<file path="config.mk">
export PLATFORM = ihp-sg13g2
export DESIGN_NAME = jk_bank_arbiter
export DESIGN_NICKNAME = d
export VERILOG_FILES = /design/src/rtl/jk_bank_arbiter.sv
export SDC_FILE = /design/constraint.sdc
export NUM_CORES = 1
export LEC_CHECK = 0
export ABC_AREA = 1
export BUFFER_PORTS_ARGS = -buffer_cell sg13g2_buf_2
export CAP_MARGIN = 10
export CORE_AREA = 20 20 83 86
export CTS_BUF_LIST = sg13g2_buf_4 sg13g2_buf_8 sg13g2_buf_16
export CTS_CLUSTER_SIZE = 4
export DETAILED_ROUTE_END_ITERATION = 7
export DIE_AREA = 0 0 103 106
export PLACE_DENSITY_LB_ADDON = 0.2
export REMOVE_ABC_BUFFERS = 1
export SETUP_SLACK_MARGIN = 0.15
export SLEW_MARGIN = 20
export SYNTH_ARGS = -nofsm -noshare
export SYNTH_HDL_FRONTEND = slang
export SYNTH_SLANG_ARGS = --single-unit
</file>
<file path="constraint.sdc">
create_clock -name clk -period 0.8 [get_ports clk]
set_input_delay 0.16 -clock clk [delete_from_list [all_inputs] [get_ports clk]]
set_output_delay 0.16 -clock clk [all_outputs]
set_load 0.05 [all_outputs]
</file>
<file path="src/rtl/jk_bank_arbiter.sv">
// jk_bank_arbiter: two-requester JK bank sequencer; define JK_BANK_ARBITER_RR_EN for round-robin ties
module jk_bank_arbiter #(
  parameter int WIDTH = 4
) (
  input  logic             clk,
  input  logic             reset_async,
  input  logic             req0,
  input  logic             req1,
  input  logic [1:0]       op0,
  input  logic [1:0]       op1,
  input  logic [WIDTH-1:0] mask0,
  input  logic [WIDTH-1:0] mask1,
  output logic             gnt0,
  output logic             gnt1,
  output logic             busy,
  output logic [WIDTH-1:0] q
);
  typedef enum logic {IDLE, APPLY} state_t;
  state_t state, state_nxt;
  logic owner, win, tie, start;
  logic [1:0] op;
  logic [WIDTH-1:0] mask, j, k;
`ifdef JK_BANK_ARBITER_RR_EN
  logic last;
  assign tie = ~last;
  always_ff @(posedge clk or posedge reset_async)
    if (reset_async) last <= 1'b1;
    else if (start) last <= win;
`else
  assign tie = 1'b0;
`endif
  assign start = (state == IDLE) && (req0 || req1);
  always_comb begin
    win = (req0 && req1) ? tie : req1;
    state_nxt = (state == APPLY) ? IDLE : (start ? APPLY : IDLE);
  end
  assign j = {WIDTH{op[1]}} & mask;
  assign k = {WIDTH{op[0]}} & mask;
  always_ff @(posedge clk or posedge reset_async) begin
    if (reset_async) begin
      state <= IDLE;
      owner <= 1'b0;
      op    <= 2'b00;
      mask  <= '0;
      q     <= '0;
    end else begin
      state <= state_nxt;
      if (start) begin
        owner <= win;
        op    <= win ? op1 : op0;
        mask  <= win ? mask1 : mask0;
      end
      if (state == APPLY) q <= (j & ~q) | (~k & q);
    end
  end
  assign busy = (state == APPLY);
  assign gnt0 = busy && !owner;
  assign gnt1 = busy && owner;
endmodule
</file>
==> metrics.md, run 1 <==
| Metric | Value |
|---|---|
| Worst Reg-to-Reg Cells | 7 |
| DR DRC count | 0 |
| Initial antenna violation count | 0 |
| Root Driver | buf_4 |
| DR WL/cell | between 20 and 25 um |
| CTS tree | built |
| Inserted Clock Buffers | 3 |
| # nets final | 129 |
| Share of cells above drive strength 1 | 52.3% |
| CTS clk-pin slew, worst paths | around 0.04 ns |
| Commonest non-fill, non-tap cell in the layout | nand2_1 |
| Peak supply drop | about 6000 uV |
| Hold WS | around 0.24 ns |
| Placement Rows | 16 |
| Sequential-to-total area share from yosys stat | between 50% and 60% |
| Setup CP Type | flop to primary output |
| Buf/Inv on CP | 2 |
| Register bit total from synthesis | 12 |
| Crit-path max FO | 5 |
| Storage element area | about 600 um2 |
| Clk buf depth | 2 |
| Worst Skew | roughly 0.0012 ns |
| First-pass GRT wire length | ~3.8 mm |
| Cell Chain, Critical Path | inv_2 -> nor2_2 -> buf_8 |
| PD cells | between 1000 and 1500 mW/mm2 |
| Area of the multi-input gates | 508 um2 |
| Metal4 routed WL | around 44 um |
| Syn avg cell area | ~15 um2 |
| Final period util | between 90% and 100% |
| Die footprint | 0.0109 mm2 |
| GRT Total Usage | approximately 3.2% |
| Hold path depth | 5 |
| H-tree levels | 1 |
| Initial core utilization | 30.3% |
| CP arrival | 0.60 ns |
| Number of I/O port buffers | 22 |
| Largest net degree at the start of global routing | 9 |
| Syn. warnings | 1 |
| # Taps | 0 |
| Via-to-Cell Ratio | between 5 and 6 |
| Top sig layer | Metal4 |
| Gr ovfl total | 0 |
| Max-slew violations | 0 |
| Final Critical Period | around 0.76 ns |
| Detailed-router iteration count before antenna repair | 2 |
| Crit path max-delay cell type | dfrbpq_2 |
| Synthesized instance count | 75 |
| Worst-Margin Slew | around 0.15 ns |
| Crit-path leading delay family | flip-flops |
| Core ar. | ~0.0038 mm2 |
| Die Wd | a little over 100 um |
| GPL Wtd Cong | about 0.54 |
| Hold Buf Count CTS | 0 |
| Skew-Pair Late Insertion Delay | approximately 0.17 ns |
| Initial DRC Count | 40 |
| Final Hold Vio Count | 0 |
| RSZ-0062 raised after global routing | true |
| Via count | 570 |
| WP data required | 0.64 ns |
| HPWL Detailed | about 1.8 mm |
| Distinct cell type count after synthesis | 13 |
| Metal2 WL | 1.18 mm |
| Synth-to-Final Area Change | 43.8% |
| Vias in the first global route | roughly 620 |
| Drt total wl | 2.35 mm |
| Critical Path Sink Type | primary output |
| Maxcap violations | 0 |
| DRT antenna net count | 0 |
| Fmax | ~1.3 GHz |
| Slew Limit Headroom | a little over nine tenths |
| Crit path depth | 3 |
| CP max stage delay | 0.21 ns |
| # fillers | roughly 250 |
| Final setup viols | 0 |
| Clock sink count | 12 |
| Metal3 routed WL | roughly 1.1 mm |
| Worst slack, placed | 0.0219 ns |
| Hold WC Path Type | input pin to flop |
| Num ports | 23 |
| Die H | between 100 and 150 um |
| # diodes | 0 |
| Max-fanout violation count | 0 |
| Mapped Area | 0.00114 mm2 |
| Startpoint class of the critical path | flop |
| LEAKAGE | about 0.14 uW |
| Most frequent cells in the layout | nand2_1, buf_2, nand2_2, buf_8, buf_1 |
| Status | completed |
| Final WS setup | approximately 0.045 ns |
==> final timing paths <==
kind | from | end | slack (ns)
worst max register to register | busy | mask[1] | 0.07
worst min register to register | owner | owner | 0.31
worst min-delay path | mask0[0] | mask[0] | 0.24
worst max-delay path | busy | gnt0 | 0.04
max in group asynchronous | reset_async | op[0] | 0.37
min in group asynchronous | reset_async | q[2] | 0.30
==> synth_stat cells (all sizes together) <==
| library cell | count | share of area (%) |
|---|---|---|
| buf | 1 | 1.3 |
| inv | 6 | 4.1 |
| nand2 | 35 | 26 |
| dfrbpq | 12 | 51 |
| nand4 | 2 | 1.9 |
| nor2b | 4 | 3.2 |
| nand3 | 6 | 4.8 |
| a21oi | 6 | 4.8 |
| nor2 | 1 | 0.63 |
| o21ai | 2 | 1.6 |
==> flip-flops by register name (all words and copies together), names as in the netlist <==
register  flops
mask          4
q             4
op            2
busy          1
owner         1
==> metrics by stage <==
| stage | setup TNS, ns | instance area [um2] | power [uW] | util (%) | instances |
|---|---|---|---|---|---|
| floorplan | -1.17 | 1130 | 1440 | - | 74 |
| global placement | 0 | 1390 | 1630 | 36.8 | 100 |
| detailed placement | 0 | 1390 | 1630 | 36.8 | 100 |
| CTS | 0 | 1600 | 2110 | 42.3 | 106 |
| global route | 0 | 1640 | 2260 | 43.6 | 111 |
| finish | 0 | 1640 | 2160 | 43.6 | 111 |
==> area by class of cell <==
| type | count | area share (%) |
|---|---|---|
| Multi-Input combinational cell | 56 | 30.9 |
| Clock buffer | 3 | 2.65 |
| Inverter | 6 | 3.20 |
| Timing Repair Buffer | 34 | 26.8 |
| Sequential cell | 12 | 36.4 |
==> worst min-delay path: stages <==
cell	delay (ns)
buf_2	0.06
nand2_1	0.03
nand2_1	0.06
nand2_2	0.04
nand2_2	0.03
==> report_power, final <==
| part | internal, uW | switching, uW |
|---|---|---|
| registers | 1050 | 91.1 |
| logic | 383 | 381 |
| clock network | 138 | 120 |
| total | 1570 | 593 |
==> what timing repair did <==
item,4_1_cts,5_1_grt
setup endpoints to repair,17,19
pin swaps,6,1
gates resized for setup,26,5
setup buffers,3,5
==> routing by layer <==
layer | track usage (%) | vias to the layer above
Metal2 | 8.05 | 241
Metal1 | - | 323
Metal5 | 0 | -
Metal4 | 0.138 | 0
Metal3 | 5.07 | 6
==> logic make-up (layout without fill, tap and decap cells) <==
group | Yosys count | after routing | share of synthesized area [%]
simple gates | 48 | 48 | 36.8
flops | 12 | 12 | 51.4
compound gates | 8 | 8 | 6.35
buf+inv | 7 | 43 | 5.40
(Power assumes the default switching activity.)
==> run 2: changes to the inputs <==
--- a/config.mk
+++ b/config.mk
@@ -6,13 +6,13 @@
 export NUM_CORES = 1
 export LEC_CHECK = 0
 export ABC_AREA = 1
-export BUFFER_PORTS_ARGS = -buffer_cell sg13g2_buf_2
 export CAP_MARGIN = 10
 export CORE_AREA = 20 20 83 86
 export CTS_BUF_LIST = sg13g2_buf_4 sg13g2_buf_8 sg13g2_buf_16
 export CTS_CLUSTER_SIZE = 4
 export DETAILED_ROUTE_END_ITERATION = 7
 export DIE_AREA = 0 0 103 106
+export DONT_BUFFER_PORTS = 1
 export PLACE_DENSITY_LB_ADDON = 0.2
 export REMOVE_ABC_BUFFERS = 1
 export SETUP_SLACK_MARGIN = 0.15
==> metrics.md, run 2 (synthesis results as in run 1) <==
| Metric | Value |
|---|---|
| Final setup viols | 0 (unchanged) |
| Final Critical Period | 0.739 ns (-0.0167 ns) |
| Initial core utilization | 30.3% (unchanged) |
| Final period util | 92.3% (-2.1 points) |
| Placement Rows | 16 (unchanged) |
| Vias in the first global route | 559 (-9.7%) |
| Sw Share | 27.3% (-0.13 points) |
| Drt total wl | 2.10 mm (-11%) |
| Most frequent cells in the layout | nand2_2, nand2_1, buf_8, dfrbpq_1 |
| Final core occ | 39.3% (-4.2 points) |
| Final Hold Vio Count | 0 (unchanged) |
| Buf/Inv on CP | 2 (unchanged) |
| Clock sink count | 12 (unchanged) |
| Die Wd | 103 um (unchanged) |
| DR DRC count | 0 (unchanged) |
| Seq pwr share | 54.5% (+1.8 points) |
| HPWL Detailed | 1.70 mm (-6.7%) |
| CP arrival | 0.58 ns (-0.02 ns) |
| RSZ-0062 raised after global routing | true |
| GPL Wtd Cong | 0.539 (-0.30%) |
| Global Route Metal3 Usage | 5.30% (+0.23 points) |
| Fmax | 1.35 GHz (+2.3%) |
| Synth-to-Final Area Change | 29.8% |
| Clk buf depth | 2 (unchanged) |
| Maxcap violations | 0 (unchanged) |
| CTS clk-pin slew, worst paths | 0.05 ns (about the same) |
| # nets final | 111 (-14%) |
| Initial DRC Count | 38 (-5.0%) |
| Setup CP Type | flop to primary output |
| # diodes | 0 (unchanged) |
| Via-to-Cell Ratio | 5.29 (+3.0%) |
| Number of I/O port buffers | 0 (-100%) |
| Setup_tns | 0 ns (unchanged) |
| H-tree levels | 1 (unchanged) |
| Max-fanout violation count | 0 (unchanged) |
| # fillers | 248 (+0.40%) |
| # Taps | 0 (unchanged) |
| CP max stage delay | 0.21 ns (about the same) |
| Detailed-router iteration count before antenna repair | 2 (unchanged) |
| Inserted Clock Buffers | 3 (unchanged) |
| Num ports | 23 (unchanged) |
| Startpoint class of the critical path | flop |
| GRT Total Usage | 2.85% (-0.35 points) |
| DRT antenna net count | 0 (unchanged) |
| Slew Limit Headroom | 93.7% (-0.29 points) |
| Worst Skew | 0.00199 ns (+0.000806 ns) |
| Peak supply drop | 26800 uV (+350%) |
| Hold WC Path Type | input pin to flop |
| Max-slew violations | 0 (unchanged) |
| Skew-Pair Late Insertion Delay | 0.17 ns (about the same) |
| Global route hottest layer | Metal2 |
| PD cells | 1410 mW/mm2 (+7.1%) |
| Commonest non-fill, non-tap cell in the layout | nand2_2 |
| Initial antenna violation count | 0 (unchanged) |
| Area of the multi-input gates | 523 um2 (+2.9%) |
| DR WL/cell | 22.6 um (+6.8%) |
| Storage element area | 597 um2 (-0.30%) |
| Core ar. | 0.00377 mm2 (unchanged) |
| Critical Path Sink Type | primary output |
| Metal4 GRT Util | 0% (-0.14 points) |
| Die H | 106 um (unchanged) |
| LEAKAGE | 0.152 uW (+6.2%) |
| Root Driver | buf_4 |
| Worst-Margin Slew | 0.157 ns (+0.00731 ns) |
| Gr ovfl total | 0 (unchanged) |
| Crit path max-delay cell type | dfrbpq_2 |
| Crit-path leading delay family | flip-flops |
| Gate power share | 32.9% (-2.5 points) |
| Biggest regs | mask: 4 flops, q: 4 flops, op: 2 flops |
| Cell Chain, Critical Path | inv_2 -> nor2_2 -> buf_8 |
| Crit-path max FO | 4 (-1) |
| Via count | 492 (-14%) |
| Share of cells above drive strength 1 | 49.5% (-2.8 points) |
| Largest net degree at the start of global routing | 9 (unchanged) |
| Clock group share of total power | 12.5% (+0.6 points) |
| CTS tree | built |
| WP data required | 0.64 ns (about the same) |
| Internal power consumption | 1520 uW (-3.2%) |
| Metal2 global-route usage | 6.21% (-1.8 points) |
| Status | completed |
| Sw Pwr | 570 uW (-3.8%) |
| First-pass GRT wire length | 3.41 mm (-9.5%) |
| Die footprint | 0.0109 mm2 (unchanged) |
==> run 2: power by group through the flow <==
stage | sequential (uW) | clock [uW] | combinational, uW
after floorplan | 1270 | 0 | 177
after global placement | 1110 | 0 | 478
after detailed placement | 1110 | 0 | 479
after CTS | 1140 | 262 | 653
after global routing | 1160 | 285 | 733
final | 1140 | 262 | 688
==> run 2: final timing paths <==
path	startpoint	slack (ns)	to	depth (start not counted)
hold reg to reg	q[3]	0.29	q[3]	1
hold / removal	req1	0.14	owner	2
min in group asynchronous	reset_async	0.24	q[2]	1
max in group asynchronous	reset_async	0.36	op[0]	2
setup / recovery	busy	0.06	gnt0	3
setup reg to reg	busy	0.08	op[0]	7
==> run 2: stage by stage <==
| stage | instances | hold WS [ns] | cell area, um2 | worst slack, ns | total power, uW |
|---|---|---|---|---|---|
| after floorplan | 74 | 0.279 | 1130 | -0.141 | 1440 |
| after global placement | 83 | 0.272 | 1230 | 0.0539 | 1590 |
| after detailed placement | 83 | 0.276 | 1230 | 0.0268 | 1590 |
| after CTS | 90 | 0.148 | 1420 | 0.0499 | 2050 |
| after global routing | 93 | 0.153 | 1480 | 0.00856 | 2170 |
| final | 93 | 0.142 | 1480 | 0.0613 | 2090 |
==> run 2: what timing repair did <==
item / CTS / global route
resized for setup: 25 / 10
setup endpoints to repair: 19 / 17
setup buffers: 4 / 3
cloned: 0 / 0
hold buffers: 0 / 0
pin swaps: 7 / 1
==> run 2: routing by layer <==
| layer | vias to the layer above | routed length, um |
|---|---|---|
| Metal4 | 0 | 0 |
| Metal1 | 286 | - |
| Metal5 | - | 0 |
| Metal3 | 0 | 1100 |
| Metal2 | 206 | 999 |
==> run 2: worst register-to-register path, stage by stage, from the launching register on <==
cell and delay [ns]:
dfrbpq_2 0.21, inv_2 0.04, buf_1 0.07, o21ai_1 0.06
buf_8 0.13, inv_8 0.04, nand2_2 0.03, nand2_2 0.04
==> run 2: cell type report <==
cell class,count,area share (%)
Clock buffer,3,2.93
Inverter,6,3.55
Multi-Input combinational cell,56,35.2
Sequential cell,12,40.2
Timing Repair Buffer,16,18.1
==> run 3: changes to the inputs <==
==> constraint.sdc (replaced) <==
create_clock -name clk -period 0.93 [get_ports clk]
set_input_delay 0.186 -clock clk [delete_from_list [all_inputs] [get_ports clk]]
set_output_delay 0.186 -clock clk [all_outputs]
set_load 0.05 [all_outputs]
==> metrics.md, run 3 (synthesis results as in run 1) <==
| Metric | Value |
|---|---|
| Placement Rows | 16 (unchanged) |
| Root Driver | buf_4 |
| Hold WC Path Type | input pin to flop |
| Final core occ | 34.7% (-4.7 points) |
| First-pass GRT wire length | 3.55 mm (+4.0%) |
| Setup CP Type | flop to primary output |
| H-tree levels | 1 (unchanged) |
| Final setup viols | 0 (unchanged) |
| Clock sink count | 12 (unchanged) |
| Final period util | between 80% and 90% |
| Maxcap violations | 0 (unchanged) |
| Crit path max-delay cell type | dfrbpq_2 |
| LEAKAGE | 0.159 uW (+4.6%) |
| CTS tree | built |
| Slew Limit Headroom | 94.5% (+0.79 points) |
| Num ports | 23 (unchanged) |
| Die H | 106 um (unchanged) |
| Die footprint | 0.0109 mm2 (unchanged) |
| Setup_tns | 0 ns (unchanged) |
| Worst Skew | 0.00125 ns (-0.000743 ns) |
| Commonest non-fill, non-tap cell in the layout | nand2_1 |
| CP max stage delay | 0.22 ns (about the same) |
| Initial DRC Count | 22 (-42%) |
| Status | completed |
| Crit-path leading delay family | flip-flops |
| Core ar. | 0.00377 mm2 (unchanged) |
| Biggest regs | mask: 4 flops, q: 4 flops, op: 2 flops |
| DR WL/cell | 24.0 um (+6.1%) |
| Final Critical Period | slightly below 0.8 ns |
| Via count | 480 (-2.4%) |
| WP data required | 0.74 ns (+0.10 ns) |
| Vias in the first global route | 564 (+0.89%) |
| GPL Wtd Cong | 0.542 (+0.52%) |
| # diodes | 0 (unchanged) |
| Die Wd | 103 um (unchanged) |
| # nets final | 105 (-5.4%) |
| # Taps | 0 (unchanged) |
| Worst-Margin Slew | 0.137 ns (-0.0199 ns) |
| RSZ-0062 raised after global routing | true |
| Clk buf depth | 2 (unchanged) |
| Number of I/O port buffers | 0 (unchanged) |
| Final Hold Vio Count | 0 (unchanged) |
| DR DRC count | 0 (unchanged) |
| Share of cells above drive strength 1 | 39.1% (-10 points) |
| Gr ovfl total | 0 (unchanged) |
| # fillers | 261 (+5.2%) |
| Fmax | roughly 1.3 GHz |
| Initial antenna violation count | 0 (unchanged) |
| Drt total wl | 2.09 mm (-0.71%) |
| Hold Buf Count CTS | 0 (unchanged) |
| Most frequent cells in the layout | nand2_1, nand2_2, dfrbpq_1, buf_2 |
| GRT Total Usage | 3.02% (+0.16 points) |
| HPWL Detailed | 1.74 mm (+2.5%) |
| Cell Chain, Critical Path | inv_4 -> nor2_2 -> buf_8 |
| PD cells | 1220 mW/mm2 (-13%) |
| Startpoint class of the critical path | flop |
| Hold WS | 0.172 ns (+0.0300 ns) |
| DRT antenna net count | 0 (unchanged) |
| Detailed-router iteration count before antenna repair | 3 (+1) |
| Critical Path Sink Type | primary output |
| Peak supply drop | 7920 uV (-70%) |
| Max-fanout violation count | 0 (unchanged) |
| Skew-Pair Late Insertion Delay | 0.17 ns (about the same) |
| Pwr Total | 1600 uW (-24%) |
| Crit-path max FO | 5 (+1) |
| Max-slew violations | 0 (unchanged) |
| CP arrival | 0.58 ns (about the same) |
| Inserted Clock Buffers | 3 (unchanged) |
| Largest net degree at the start of global routing | 9 (unchanged) |
| Via-to-Cell Ratio | 5.52 (+4.3%) |
| Initial core utilization | 30.3% (unchanged) |
| Buf/Inv on CP | 2 (unchanged) |
| Synth-to-Final Area Change | 14.4% |
| CTS clk-pin slew, worst paths | 0.04 ns (about the same) |
[run 3: cell types whose count changed in the layout (fill, tap and decap cells not counted), sizes merged]
cell	previous run	this run
buf	19	13
[run 3: layer usage]
| layer | wire (um) | track usage, % |
|---|---|---|
| Metal2 | 911 | 6.71 |
| Metal3 | 1180 | 5.50 |
| Metal4 | 0 | 0 |
| Metal5 | 0 | 0 |
[run 3: layout make-up]
class | instances | area [um2] | area share (%)
timing repair buffer | 10 | 120 | 9.15
sequential | 12 | 591 | 45.2
inverter | 6 | 56.2 | 4.30
multi-input combinational | 56 | 497 | 38.0
clock buffer | 3 | 43.5 | 3.33
[run 3: per-stage QoR]
| stage | setup WS (ns) | std cells | cell area [um2] |
|---|---|---|---|
| 3_3_place_gp | 0.181 | 83 | 1230 |
| 6_report | 0.159 | 87 | 1310 |
| 5_1_grt | 0.111 | 87 | 1310 |
| 3_5_place_dp | 0.138 | 83 | 1230 |
| 2_1_floorplan | -0.0368 | 74 | 1130 |
| 4_1_cts | 0.132 | 87 | 1300 |
[run 3: final timing paths]
kind                                  start  endpoint  slack (ns)  cells after the start
max in group asynchronous       reset_async   mask[0]        0.48                      2
worst max register to register         busy      q[0]        0.23                      5
worst min register to register         q[3]      q[3]        0.28                      1
min in group asynchronous       reset_async     owner        0.25                      1
worst max-delay path                   busy      gnt0        0.16                      3
worst min-delay path                   req1     owner        0.17                      2
[run 3: what timing repair did]
action | 4_1_cts | 5_1_grt
resized for setup | 8 | 3
pin swaps | 1 | 1
setup buffers | 1 | 0
setup endpoints to repair | 11 | 7
[run 3: power by group]
part	switching, uW	internal, uW	total, uW
combinational	285	140	425
sequential	66.1	885	951
clock	103	119	222
[run 3: worst register-to-register path, stage delays in order, from the launching register on]
cell,delay [ns]
dfrbpq_2,0.22
buf_2,0.10
nand2_1,0.06
inv_2,0.06
a21oi_1,0.07
a21oi_1,0.07
